[src/rtl/blackjack_round_ctrl.sv]
// Blackjack round sequencer: bet intake, card requests over req/ack, hand scoring,
// coin settlement and result flags for the display layer.
module blackjack_round_ctrl #(
   parameter int START_COINS  = 10,
   parameter int DEALER_STAND = 17
) (
   input  logic       clk,
   input  logic       reset,
   input  logic       next_pulse,
   input  logic       hit_pulse,
   input  logic       stand_pulse,
   input  logic       double_pulse,
   input  logic [3:0] bet,
   input  logic       card_ack,
   input  logic [3:0] card_val,
   output logic       deal_req,
   output logic       deal_to,
   output logic [5:0] player_score,
   output logic [5:0] dealer_score,
   output logic [4:0] coin,
   output logic [2:0] phase,
   output logic       win,
   output logic       lose,
   output logic       draw
);
   typedef enum logic [2:0] {
      S_BET    = 3'd0,
      S_DEAL   = 3'd1,
      S_PLAYER = 3'd2,
      S_DEALER = 3'd3,
      S_RESULT = 3'd4,
      S_BROKE  = 3'd5
   } state_t;

   state_t     state_reg, state_next;
   logic [5:0] p_hard_reg, p_hard_next, d_hard_reg, d_hard_next;
   logic       p_ace_reg, p_ace_next, d_ace_reg, d_ace_next;
   logic [3:0] p_cnt_reg, p_cnt_next;
   logic [1:0] deal_cnt_reg, deal_cnt_next;
   logic [4:0] bet_reg, bet_next, coin_reg, coin_next;
   logic       req_reg, req_next, to_reg, to_next, dbl_reg, dbl_next;
   logic [5:0] p_score_reg, p_score_next, d_score_reg, d_score_next;
   logic       win_reg, win_next, lose_reg, lose_next, draw_reg, draw_next;
   logic       go_result;
   logic [5:0] coin_sum;

   function automatic logic [5:0] score_of(input logic [5:0] hard, input logic ace);
      return (ace && hard <= 6'd11) ? hard + 6'd10 : hard;
   endfunction

   always_ff @(posedge clk) begin
      if (reset) begin
         state_reg    <= S_BET;
         p_hard_reg   <= '0;
         d_hard_reg   <= '0;
         p_ace_reg    <= 1'b0;
         d_ace_reg    <= 1'b0;
         p_cnt_reg    <= '0;
         deal_cnt_reg <= '0;
         bet_reg      <= '0;
         coin_reg     <= 5'(START_COINS);
         req_reg      <= 1'b0;
         to_reg       <= 1'b0;
         dbl_reg      <= 1'b0;
         p_score_reg  <= '0;
         d_score_reg  <= '0;
         win_reg      <= 1'b0;
         lose_reg     <= 1'b0;
         draw_reg     <= 1'b0;
      end else begin
         state_reg    <= state_next;
         p_hard_reg   <= p_hard_next;
         d_hard_reg   <= d_hard_next;
         p_ace_reg    <= p_ace_next;
         d_ace_reg    <= d_ace_next;
         p_cnt_reg    <= p_cnt_next;
         deal_cnt_reg <= deal_cnt_next;
         bet_reg      <= bet_next;
         coin_reg     <= coin_next;
         req_reg      <= req_next;
         to_reg       <= to_next;
         dbl_reg      <= dbl_next;
         p_score_reg  <= p_score_next;
         d_score_reg  <= d_score_next;
         win_reg      <= win_next;
         lose_reg     <= lose_next;
         draw_reg     <= draw_next;
      end
   end

   assign coin_sum = {1'b0, coin_reg} + {1'b0, bet_reg};

   always_comb begin
      state_next    = state_reg;
      p_hard_next   = p_hard_reg;
      d_hard_next   = d_hard_reg;
      p_ace_next    = p_ace_reg;
      d_ace_next    = d_ace_reg;
      p_cnt_next    = p_cnt_reg;
      deal_cnt_next = deal_cnt_reg;
      bet_next      = bet_reg;
      coin_next     = coin_reg;
      req_next      = req_reg;
      to_next       = to_reg;
      dbl_next      = dbl_reg;
      win_next      = win_reg;
      lose_next     = lose_reg;
      draw_next     = draw_reg;
      go_result     = 1'b0;

      // A card is absorbed on the ack edge regardless of phase; req only exists in dealing phases.
      if (req_reg && card_ack) begin
         req_next = 1'b0;
         if (!to_reg) begin
            p_hard_next = p_hard_reg + {2'b00, card_val};
            p_ace_next  = p_ace_reg | (card_val == 4'd1);
            p_cnt_next  = p_cnt_reg + {3'b000, (p_cnt_reg != 4'd15)};
         end else begin
            d_hard_next = d_hard_reg + {2'b00, card_val};
            d_ace_next  = d_ace_reg | (card_val == 4'd1);
         end
      end

      case (state_reg)
         S_BET: begin
            if (next_pulse && bet != 4'd0 && {1'b0, bet} <= coin_reg) begin
               bet_next      = {1'b0, bet};
               p_hard_next   = '0;
               d_hard_next   = '0;
               p_ace_next    = 1'b0;
               d_ace_next    = 1'b0;
               p_cnt_next    = '0;
               deal_cnt_next = '0;
               dbl_next      = 1'b0;
               state_next    = S_DEAL;
            end
         end
         S_DEAL: begin
            if (!req_reg) begin
               req_next = 1'b1;
               to_next  = deal_cnt_reg[0];
            end else if (card_ack) begin
               deal_cnt_next = deal_cnt_reg + 2'd1;
               if (deal_cnt_reg == 2'd3) state_next = S_PLAYER;
            end
         end
         S_PLAYER: begin
            // Scores already include the last card here, so bust/double follow-up come first.
            if (!req_reg) begin
               if (p_score_reg > 6'd21) begin
                  go_result = 1'b1;
               end else if (dbl_reg || stand_pulse) begin
                  state_next = S_DEALER;
               end else if (hit_pulse) begin
                  req_next = 1'b1;
                  to_next  = 1'b0;
               end else if (double_pulse && p_cnt_reg == 4'd2 &&
                            {bet_reg, 1'b0} <= {1'b0, coin_reg}) begin
                  bet_next = {bet_reg[3:0], 1'b0};
                  dbl_next = 1'b1;
                  req_next = 1'b1;
                  to_next  = 1'b0;
               end
            end
         end
         S_DEALER: begin
            if (!req_reg) begin
               if (d_score_reg < 6'(DEALER_STAND)) begin
                  req_next = 1'b1;
                  to_next  = 1'b1;
               end else begin
                  go_result = 1'b1;
               end
            end
         end
         S_RESULT: begin
            if (next_pulse) begin
               win_next   = 1'b0;
               lose_next  = 1'b0;
               draw_next  = 1'b0;
               state_next = (coin_reg == 5'd0) ? S_BROKE : S_BET;
            end
         end
         default: ;
      endcase

      if (go_result) begin
         state_next = S_RESULT;
         if (p_score_reg > 6'd21 ||
             (d_score_reg <= 6'd21 && p_score_reg < d_score_reg)) begin
            lose_next = 1'b1;
            coin_next = coin_reg - bet_reg;
         end else if (d_score_reg > 6'd21 || p_score_reg > d_score_reg) begin
            win_next  = 1'b1;
            coin_next = coin_sum[5] ? 5'd31 : coin_sum[4:0];
         end else begin
            draw_next = 1'b1;
         end
      end

      p_score_next = score_of(p_hard_next, p_ace_next);
      d_score_next = score_of(d_hard_next, d_ace_next);
   end

   assign deal_req     = req_reg;
   assign deal_to      = to_reg;
   assign player_score = p_score_reg;
   assign dealer_score = d_score_reg;
   assign coin         = coin_reg;
   assign phase        = state_reg;
   assign win          = win_reg;
   assign lose         = lose_reg;
   assign draw         = draw_reg;
endmodule

[config.mk]
export PLATFORM = asap7
export DESIGN_NAME = blackjack_round_ctrl
export DESIGN_NICKNAME = d
export VERILOG_FILES = /design/src/rtl/blackjack_round_ctrl.sv
export SDC_FILE = /design/constraint.sdc
export NUM_CORES = 1
export LEC_CHECK = 0
export BUFFER_PORTS_ARGS = -buffer_cell BUFx2_ASAP7_75t_R
export CAP_MARGIN = 20
export CORE_ASPECT_RATIO = 0.7
export CORE_MARGIN = 2.5
export CORE_UTILIZATION = 45
export CORNER = BC
export DETAILED_ROUTE_END_ITERATION = 7
export PLACE_DENSITY = 0.77
export SKIP_CTS_REPAIR_TIMING = 1
export SLEW_MARGIN = 40
export SYNTH_ARGS = -nofsm -noshare
export SYNTH_HDL_FRONTEND = slang
export SYNTH_SLANG_ARGS = --single-unit
[constraint.sdc]
# times in ps, capacitances in fF
create_clock -name clk -period 289 [get_ports clk]
set_clock_uncertainty 10 [all_clocks]
set_input_delay 57.8 -clock clk [delete_from_list [all_inputs] [get_ports clk]]
set_output_delay 57.8 -clock clk [all_outputs]
set_load 5 [all_outputs]
### After elaboration in Yosys (flattened, before gate mapping)

Index checks and enable logic that the tools add are counted.

* bitwise logic cells: 2
* equal/unequal tests: 31
* multiplexer cells: 92
* $add $sub $neg: 8
* order comparisons: 10
* reduce and logical (&&, ||, !) cells: 27

Operators by type and width (number)
* 6-bit two-way mux: 10
* 1-bit two-way mux: 49
* 5-bit two-way mux: 9
* 3-bit two-way mux: 10
* 2-bit != test (second input constant): 14
* 3-bit != test (second input constant): 9
* 9-bit AND reduction: 2
* 4-bit two-way mux: 4
* 6-bit by 4-bit adder with 6-bit output: 2
* 6-bit by 4-bit adder with 6-bit output (second input constant): 2
* 6-bit by 5-bit greater-than comparator with 1-bit output (second input constant): 2
* 6-bit by 4-bit less-or-equal comparator with 1-bit output (second input constant): 2
* 3-bit case mux with 4 select lines: 1
* 5-bit case mux with 2 select lines: 1
* 1-bit logical AND: 8
* 8-bit AND reduction: 1
* 4-bit nonzero test: 2
* 7-bit AND reduction: 1
* 5-bit by 5-bit adder with 6-bit output: 1
* 3-bit by 2-bit == test with 1-bit output (second input constant): 2
* 6-bit greater-than comparator: 1
* 6-bit by 5-bit less-or-equal comparator with 1-bit output: 1
* 6-bit by 5-bit less-or-equal comparator with 1-bit output (second input constant): 1
* 6-bit by 5-bit < comparator with 1-bit output (second input constant): 1
* 25 further kinds: 34

* output and inout bits: 25
* input bits: 15
* register bits after elaboration: 51

### Logic depth before layout (Yosys ltp)

Gate-level depths: netlist of run 1.

* word-level depth: 9
* gate-level depth with buffers: 12
* gate-level depth less buffers: 12

### Least setup slack after synthesis of run 1

OpenSTA, ideal clock, no wires.

* kind: flip-flop to flip-flop
* start: register d_hard_reg[0]
* end: register d_score_reg[1] (netlist: dealer_score[1])
* required time: 264.0 ps
* library setup time: 15.0 ps
* data arrival time: 268.7 ps
* stages on the path, launching flop included: 12
* period minus slack after synthesis: 293.7 ps
* slack: -4.7 ps
* cell sequence: DFFHQNx1 > INVx1 > AND2x2 > FAx1 > INVx1 > FAx1 > XNOR2x2 > AND4x1 > XNOR2x2 > AO221x1 > XOR2x2 > AND2x2

* cells in the longest elaborated chain, start to end: 8
* elaborated cells between the ends (all ways): 9
* those cells by class: add/sub: 2; order compare: 1; mux: 5; reduce/logical: 1

Ends and longest elaborated chain
* from (decl): RTL line 36 `logic [5:0] p_hard_reg, p_hard_next, d_hard_reg, d_hard_next;`
* from (signal assigned): RTL line 73 `d_hard_reg <= d_hard_next;`
* 6-bit by 4-bit adder with 6-bit output: RTL line 119 `d_hard_next = d_hard_reg + {2'b00, card_val};`
* 6-bit two-way mux: RTL line 114 `if (!to_reg) begin`
* 6-bit two-way mux (*): RTL line 112 `if (req_reg && card_ack) begin`
* 6-bit two-way mux: RTL line 126 `if (next_pulse && bet != 4'd0 && {1'b0, bet} <= coin_reg) begin`
* 6-bit two-way mux (*): RTL line 124 `case (state_reg)`
* 6-bit by 4-bit less-or-equal comparator with 1-bit output: RTL line 48 `return (ace && hard <= 6'd11) ? hard + 6'd10 : hard;`
* 1-bit logical AND: RTL line 48
* 6-bit two-way mux (*): RTL line 48
* to (signal assigned): RTL line 84 `d_score_reg <= d_score_next;`
* to (decl): RTL line 42 `logic [5:0] p_score_reg, p_score_next, d_score_reg, d_score_next;`

Every way passes the cells marked *; elsewhere a longest branch is shown, timed or not.
A chain may end at the register's enable or synchronous reset.

### Final worst setup path of run 1

* start: register p_hard_reg[0]
* end: register p_score_reg[2] (netlist: player_score[2])

* cells in the longest elaborated chain, start to end: 8
* elaborated cells between the ends (all ways): 9
* those cells by class: add/sub: 2; order compare: 1; mux: 5; reduce/logical: 1

Ends and longest elaborated chain
* from (decl): RTL line 36
* from (signal assigned): RTL line 72 `p_hard_reg <= p_hard_next;`
* 6-bit by 4-bit adder with 6-bit output: RTL line 115 `p_hard_next = p_hard_reg + {2'b00, card_val};`
* 6-bit two-way mux: RTL line 114
* 6-bit two-way mux (*): RTL line 112
* 6-bit two-way mux: RTL line 126
* 6-bit two-way mux (*): RTL line 124
* 6-bit by 4-bit less-or-equal comparator with 1-bit output: RTL line 48
* 1-bit logical AND: RTL line 48
* 6-bit two-way mux (*): RTL line 48
* to (signal assigned): RTL line 83 `p_score_reg <= p_score_next;`
* to (decl): RTL line 42

Marked as above.

==> flow_summary.ini, run 1 <==
[status]
status = complete, no violations

[yosys]
synth_nets = 425
yosys_warnings = 1
yosysSeqAreaShare_pct = 28.17
synthArstFlopShare_pct = 0
synth_top_area_cell = DFFHQNx1
synth_seq_cells = 47
syn-cell-area_um2 = 48.65
synthFlopType = DFFHQNx1
synth.distinct_cells = 46
synthCells = 400
avgSynthCellArea_um2 = 0.1216
synth_top_cell_area_share_pct = 28.17
netlist_top_cells_area = DFFHQNx1, AND2x2, INVx1

[sta]
fin_ws_ps = 8.830
timing.fmax_mhz = 3569
slew_headroom_pct = 76.78
period_share_pct = 96.94
rsz0062_at_grt = no
setup_viol = 0
fin_crit_ps = 280.2
tns_ps = 0
worst_slew_pin_slew_ps = 74.30
maxSlewViolCount = 0
hold_viol = 0

[routing]
post-route-drc-count = 0
drt_wl_total_um = 1060
wl_per_cell_um = 2.074
drtAntennaViolNets = 0
first_pass_iters = 3
drt_iter0_markers = 78
vias = 3690
via_per_inst = 7.221

[layout]
final_net_count = 474
syn_to_final_growth_pct = 12.20
fin_area_um2 = 54.59
final_cell_mix = INVx1, DFFHQNx1, BUFx2
nFillCells = 534
layout_commonest_cell = INVx1
insertedDiodeCount = 0
drive_gt1_share_pct = 38.31

[cts]
root_buffer = BUFx4
tritoncts = built
clock_path_buffers = 2
h-tree-depth = 2
cts_sinks = 47
insertion_delay_ps = 45
cts_buffers = 5
clk_pin_slew_ps = 21

[global_route]
grt_use_total_pct = 5.333
grt_pass1_wl_um = 1679
first_global_vias = 3341
grt_max_degree = 16
grt-ovfl-total = 0

[placement]
dp_slack_ps = -14.76
io_buffers = 39
gp_congestion = 0.5666
hpwlAfterDp_um = 876.1
placed_cell_area_um2 = 53.73

[setup_path]
worstPathArrival_ps = 306
slowest_delay_ps = 41
worstPathMaxFanout = 4
criticalPathCategory = reg -> reg
cp-start-kind = register
cpMaxStageDelayCell = DFFHQNx1
crit_path_end_kind = register
crit_chain = INVx1 -> AND2x2 -> FAx1 -> FAx1 -> XOR2x2 -> AND2x2 -> XNOR2x2 -> AOI221x1 -> NAND3x1 -> AND3x2
required_ps = 315

[power]
leakage_nw = 37.73
vdd_drop_max_mv = 4.924
power_mw = 0.9309
powerDensity_nw_per_um2 = 17050

[die]
dieWidth_um = 17.43
ioPinCount = 40
die_area_um2 = 238.8
rows = 31
die_h_um = 13.70
core_area_um2 = 103.5
start_util_pct = 47.01

[run]
maxCapViolations = 0

[worst_hold_path]
min_path_type = in -> reg
## critical path, delay by kind of cell, from the launching register on
kind                     cells  cell delay, ps
flip-flops                   1              41
buffers and inverters        1              15
AND/OR/NAND/NOR              4              80
AO/OA/AOI/OAI                1              27
XOR/XNOR                     2              50
adder cells (fa/ha/maj)      2              48
## Yosys cell counts (2+ instances only)
| master | instances |
|---|---|
| AND2x2 | 33 |
| AND3x1 | 17 |
| AND4x1 | 10 |
| AND5x1 | 2 |
| AO21x1 | 26 |
| AO221x1 | 2 |
| AO22x1 | 7 |
| AO31x2 | 3 |
| AO32x1 | 4 |
| AOI211x1 | 3 |
| AOI21x1 | 7 |
| AOI221x1 | 2 |
| BUFx2 | 14 |
| DFFHQNx1 | 47 |
| FAx1 | 10 |
| INVx1 | 55 |
| INVx2 | 3 |
| MAJx2 | 5 |
| NAND2x1 | 25 |
| NAND3x1 | 3 |
| NOR2x1 | 20 |
| OA211x2 | 8 |
| OA21x2 | 18 |
| OA31x2 | 2 |
| OAI21x1 | 9 |
| OR2x2 | 6 |
| OR2x4 | 2 |
| OR3x1 | 21 |
| OR4x1 | 4 |
| OR5x1 | 2 |
| XNOR2x2 | 12 |
| XOR2x2 | 4 |
## path summary, 6_finish.rpt
kind                       from              end  slack (ps)  cells after the start
hold reg to reg    p_cnt_reg[3]     p_cnt_reg[3]          36                      1
setup / recovery  p_hard_reg[0]  player_score[2]           9                     10
setup reg to reg  p_hard_reg[0]  player_score[2]           9                     10
hold / removal            reset  deal_cnt_reg[1]          25                      2
## logic make-up after synthesis
logic type / count (synthesis) / synth area share (%)
buffers and inverters: 75 / 8.031
XOR/XNOR: 16 / 5.274
AO/OA/AOI/OAI: 96 / 23.67
adder cells (fa/ha/maj): 15 / 5.544
AND/OR/NAND/NOR: 151 / 29.31
flip-flops: 47 / 28.17
## power by group
part           internal (mW)  switching, mW
sequential             0.292         0.0520
combinational          0.201          0.233
clock                 0.0733         0.0791
## cell type report
class	instances	area, um2	area share [%]
multi-input combinational	278	31.04	56.86
sequential	47	13.71	25.11
timing repair buffer	58	4.505	8.253
inverter	59	2.668	4.888
tap	62	1.808	3.312
clock buffer	7	0.8602	1.576
## through the flow
step / util [%] / hold slack [ps] / cells
final: 52.74 / 24.55 / 511
after global routing: 52.74 / 25.06 / 511
after CTS: 52.74 / 26.23 / 511
after detailed placement: 51.91 / 35.94 / 504
after global placement: 51.91 / 34.64 / 504
after floorplan: - / 32.28 / 400
## layer usage
metal | vias to the layer above | GRT usage, % | wire length [um]
M1 | 1436 | - | -
M2 | 1955 | 13.47 | 428
M3 | 272 | 9.376 | 462
M4 | 27 | 2.198 | 151
M5 | 0 | 0.8993 | 18
M6 | 0 | 0 | 0
M7 | - | 0 | 0
No activity file was read; power rests on OpenSTA's default activity.
==> inputs of run 2 (changes only) <==
--- a/config.mk
+++ b/config.mk
@@ -9,10 +9,10 @@
 export CAP_MARGIN = 20
 export CORE_ASPECT_RATIO = 0.7
 export CORE_MARGIN = 2.5
-export CORE_UTILIZATION = 45
+export CORE_UTILIZATION = 50
 export CORNER = BC
 export DETAILED_ROUTE_END_ITERATION = 7
-export PLACE_DENSITY = 0.77
+export PLACE_DENSITY = 0.83
 export SKIP_CTS_REPAIR_TIMING = 1
 export SLEW_MARGIN = 40
 export SYNTH_ARGS = -nofsm -noshare
==> run 2 against run 1 <==
Net effect: non-clock buffer count is 1 lower; count of clock-buffer cells in the layout is 1 lower; hold slack better by 3.3 ps; die area is 6.8% lower; critical endpoint unchanged; first-iteration DRC count is 1.3% lower; global-route usage hardly changed; critical path type unchanged; total power is 4.1% lower; register-to-register slack better by 3 ps.
==> flow_summary.ini, run 2 (same netlist as run 1, synthesis figures left out) <==
[routing]
dr_wl_m4_um = 141
vias = 3679
via_per_inst = 7.285
drtAntennaViolNets = 0
m3_length_um = 432
highest_layer = M5
first_pass_iters = 4
drt_wl_total_um = 997
drt_iter0_markers = 77
post-route-drc-count = 0
wl_per_cell_um = 1.974
wl_m2_um = 401

[sta]
tns_ps = 0
worst_slew_pin_slew_ps = 75.78
maxSlewViolCount = 0
period_share_pct = 95.98
setup_viol = 0
hold_viol = 0
fin_crit_ps = 277.4
timing.fmax_mhz = 3605
rsz0062_at_grt = no
slew_headroom_pct = 76.32

[layout]
insertedDiodeCount = 0
multiInputGateArea_um2 = 31.04
nFillCells = 478
final_net_count = 473
syn_to_final_growth_pct = 11.21
final_cells = 505
register_area_um2 = 13.71
final_cell_mix = INVx1, DFFHQNx1, BUFx2
drive_gt1_share_pct = 38.03
layout_commonest_cell = INVx1

[placement]
dp_cells = 499
io_buffers = 39
gp_congestion = 0.5802
hpwlAfterDp_um = 824.2

[global_route]
grt_use_total_pct = 5.343
grt_max_degree = 16
grt_pass1_wl_um = 1589
grt-ovfl-total = 0
first_global_vias = 3308

[status]
status = complete, no violations

[cts]
insertion_delay_ps = 43
h-tree-depth = 2
cts_buffers = 5
tritoncts = built
clk_pin_slew_ps = 20
root_buffer = BUFx4
clock_path_buffers = 2
cts_sinks = 47

[die]
die_area_um2 = 222.5
start_util_pct = 53.03
dieWidth_um = 16.79
die_h_um = 13.25
ioPinCount = 40
rows = 29
core_area_um2 = 91.75

[run]
maxCapViolations = 0

[setup_path]
cp-start-kind = register
criticalPathCategory = reg -> reg
crit_path_end_kind = register
worstPathMaxFanout = 4
required_ps = 313
worstPathArrival_ps = 302

[power]
leakage_nw = 37.36
clkPwrFrac_pct = 13.4
netSwitchingFraction_pct = 39.69
vdd_drop_max_mv = 5.491
p_seq_share_pct = 38.8
p_sw_mw = 0.3541
p_int_mw = 0.5381
powerDensity_nw_per_um2 = 16490
comb_power_share_pct = 47.9

[worst_hold_path]
min_path_type = in -> reg
run 2: area by class of cell:
cell class,instances,area share (%)
timing repair buffer,57,8.165
multi-input combinational,278,57.37
tap,58,3.126
sequential,47,25.33
inverter,59,4.931
clock buffer,6,1.078
run 2: power by group through the flow:
stage          clock network (mW)  registers [mW]  logic (mW)
3_5_place_dp                    0           0.356       0.424
3_3_place_gp                    0           0.355       0.421
2_1_floorplan                   0           0.334       0.386
5_1_grt                     0.127           0.349       0.445
6_report                    0.119           0.346       0.427
4_1_cts                     0.120           0.346       0.426
run 2: per-stage QoR:
step	utilization [%]	area (um2)	worst slack [ps]	power [mW]	hold WS (ps)
after floorplan	-	48.67	-1.103	0.7199	32.28
after global placement	58.33	53.52	-8.933	0.7768	34.04
after detailed placement	58.33	53.52	-11.65	0.7804	34.46
after CTS	58.97	54.11	12.77	0.8926	28.13
after global routing	58.97	54.11	2.423	0.9210	28.09
final	58.97	54.11	11.61	0.8923	27.80
run 2: worst max-delay path: stages (launching register included):
cell and delay [ps]:
DFFHQNx1 40, INVx1 13, AND2x2 19, FAx1 23, FAx1 25, XOR2x2 29
AND2x2 15, XNOR2x2 21, AOI221x1 27, NAND3x1 23, AND3x2 22
run 2: metal layers:
metal,GRT usage (%),vias up
M7,0,-
M1,-,1433
M4,1.985,21
M5,0.9224,0
M6,0,0
M2,13.33,1947
M3,9.675,278
run 2: path summary, 6_finish.rpt:
check / cells after the start / startpoint / slack [ps] / endpoint
max: 10 / p_hard_reg[0] / 12 / player_score[2]
min: 2 / reset / 28 / deal_cnt_reg[1]
max reg2reg: 10 / p_hard_reg[0] / 12 / player_score[2]
min reg2reg: 1 / p_cnt_reg[3] / 35 / p_cnt_reg[3]
==> inputs of run 3 (changes only) <==
--- a/config.mk
+++ b/config.mk
@@ -5,6 +5,7 @@
 export SDC_FILE = /design/constraint.sdc
 export NUM_CORES = 1
 export LEC_CHECK = 0
+export ABC_AREA = 1
 export BUFFER_PORTS_ARGS = -buffer_cell BUFx2_ASAP7_75t_R
 export CAP_MARGIN = 20
 export CORE_ASPECT_RATIO = 0.7
@@ -12,7 +13,7 @@
 export CORE_UTILIZATION = 50
 export CORNER = BC
 export DETAILED_ROUTE_END_ITERATION = 7
-export PLACE_DENSITY = 0.83
+export PLACE_DENSITY = 0.82
 export SKIP_CTS_REPAIR_TIMING = 1
 export SLEW_MARGIN = 40
 export SYNTH_ARGS = -nofsm -noshare
==> run 3 against run 2 <==
Net effect: flip-flop and latch count unchanged; synthesized cell count up 26%; hold slack better by 1.1 ps; synthesized area up 23%; die area up 15%; total power up 4.1%; via count up 11%; final cell count up 22%; utilization down 2.5 points.
==> flow_summary.ini, run 3 <==
[sta]
maxSlewViolCount = 0
hold_viol = 0
fin_crit_ps = 268.0
setup_viol = 0
worst_slew_pin_slew_ps = 118.4
slew_headroom_pct = 62.99
period_share_pct = 92.75
rsz0062_at_grt = no
tns_ps = 0
timing.fmax_mhz = 3731
whs_ps = 28.94
fin_ws_ps = 20.96

[placement]
gp_congestion = 0.5591
dp_slack_ps = -8.813
hpwlAfterDp_um = 960.9
io_buffers = 39
dp_cells = 609

[cts]
insertion_delay_ps = 44
h-tree-depth = 2
cts_buffers = 5
root_buffer = BUFx4
clock_path_buffers = 2
cts_sinks = 47
clk_pin_slew_ps = 20
tritoncts = built

[layout]
drive_gt1_share_pct = 32.12
layout_commonest_cell = INVx1
final_cells = 617
final_cell_mix = INVx1, NAND2x1, NOR2x1
nFillCells = 589
fin_util_pct = 56.44
syn_to_final_growth_pct = 8.956
insertedDiodeCount = 0
final_net_count = 575

[yosys]
synth-compound-area-share_pct = 21.12
synth_common_cells = INVx1, NAND2x1, NOR2x1
synthArstFlopShare_pct = 0
synthAdderAreaFrac_pct = 4.053
synth_top_cell_area_share_pct = 22.82
yosys_warnings = 1
avgSynthCellArea_um2 = 0.1197
synth.distinct_cells = 45
synth_nets = 527
synthFlopType = DFFHQNx1
syn-cell-area_um2 = 60.07
synth_comb_area_leader = simple AND/OR/NAND/NOR gates
synth-xor-area-share_pct = 4.927
yosysMostFrequentCell = INVx1
yosysSeqAreaShare_pct = 22.82
synthCells = 502
synth_top_area_cell = DFFHQNx1
synth_seq_cells = 47
netlist_top_cells_area = DFFHQNx1, NAND2x1, AOI21x1
yosys.area_share.simple_pct = 34.76

[status]
status = complete, no violations

[power]
powerDensity_nw_per_um2 = 14190
leakage_nw = 44.92
vdd_drop_max_mv = 4.377

[die]
start_util_pct = 51.80
core_area_um2 = 116.0
die_h_um = 14.17
die_area_um2 = 256.5
ioPinCount = 40
dieWidth_um = 18.10
rows = 33

[setup_path]
worstPathArrival_ps = 291
cpMaxStageDelayCell = DFFHQNx1
cp-start-kind = register
worstPathMaxFanout = 4
cp_common_cell = NAND2x1
reg2reg_slack_ps = 21
criticalPathCategory = reg -> reg
required_ps = 312
slowest_delay_ps = 50
crit_chain = NOR2x1 -> FAx1 -> INVx1 -> NAND2x1 -> NAND2x1 -> NOR2x1 -> NOR2x2 -> BUFx3 -> XOR2x2 -> AOI21x1 -> NAND2x1 -> OAI21x1 -> AOI21x1
crit_path_end_kind = register

[routing]
via_per_inst = 6.630
wl_per_cell_um = 1.877
post-route-drc-count = 0
drtAntennaViolNets = 0
first_pass_iters = 4
drt_iter0_markers = 68
drt_wl_total_um = 1158
vias = 4091

[worst_hold_path]
min_path_type = in -> reg

[global_route]
grt_max_degree = 28
top_usage_layer = M2
first_global_vias = 3813
grt_util_m3_pct = 10.73
grt-ovfl-total = 0
use_m2_pct = 13.12
grt_use_total_pct = 5.598
grt_pass1_wl_um = 1861
grtUsagem4_pct = 1.688

[run]
maxCapViolations = 0
[run 3: final cells by class]
cell class / instances / area, um2 / area share, %
Clock buffer: 8 / 0.8894 / 1.359
Inverter: 100 / 5.205 / 7.953
Multi-Input combinational cell: 335 / 38.96 / 59.52
Sequential cell: 47 / 13.71 / 20.94
Tap cell: 66 / 1.925 / 2.941
Timing Repair Buffer: 61 / 4.768 / 7.284
[run 3: per-layer routing]
layer / share of wire, % / up-vias / routed length [um]
M7: 0 / - / 0
M2: 41 / 2220 / 469
M3: 47 / 191 / 542
M1: - / 1640 / -
M6: 0 / 0 / 0
M5: 3.4 / 2 / 39
M4: 9.1 / 38 / 105
[run 3: kinds of logic after synthesis]
kind of cell,after synthesis
DFF,47
xor gates and xnor gates,18
and+or+nand+nor,190
buffers and inverters,120
adders and majority gates,13
AOI/OAI and AO/OA,114
[run 3: path summary, 6_finish.rpt]
kind / endpoint / depth (start not counted) / from
min: draw / 3 / next_pulse
min reg2reg: p_cnt_reg[2] / 1 / p_cnt_reg[2]
max reg2reg: player_score[1] / 13 / p_hard_reg[0]
max: player_score[1] / 13 / p_hard_reg[0]
[run 3: stage by stage]
| stage | instance area, um2 | power, mW |
|---|---|---|
| final | 65.45 | 0.9289 |
| after global routing | 65.45 | 0.9583 |
| after CTS | 65.45 | 0.9308 |
| after detailed placement | 64.56 | 0.7832 |
| after global placement | 64.56 | 0.7784 |
| after floorplan | 60.08 | 0.7526 |
[run 3: critical path: cells and delay by family, from the launching register on]
kind / cells / cell delay [ps]
AND/OR/NAND/NOR: 6 / 77
flip-flops: 1 / 50
buffers and inverters: 2 / 35
adder cells (fa/ha/maj): 1 / 30
AO/OA/AOI/OAI: 3 / 28
XOR/XNOR: 1 / 24
[run 3: where the power goes]
group	total [mW]	internal [mW]	switching [mW]
sequential	0.325	0.282	0.0429
combinational	0.448	0.164	0.284
clock	0.156	0.0738	0.0822
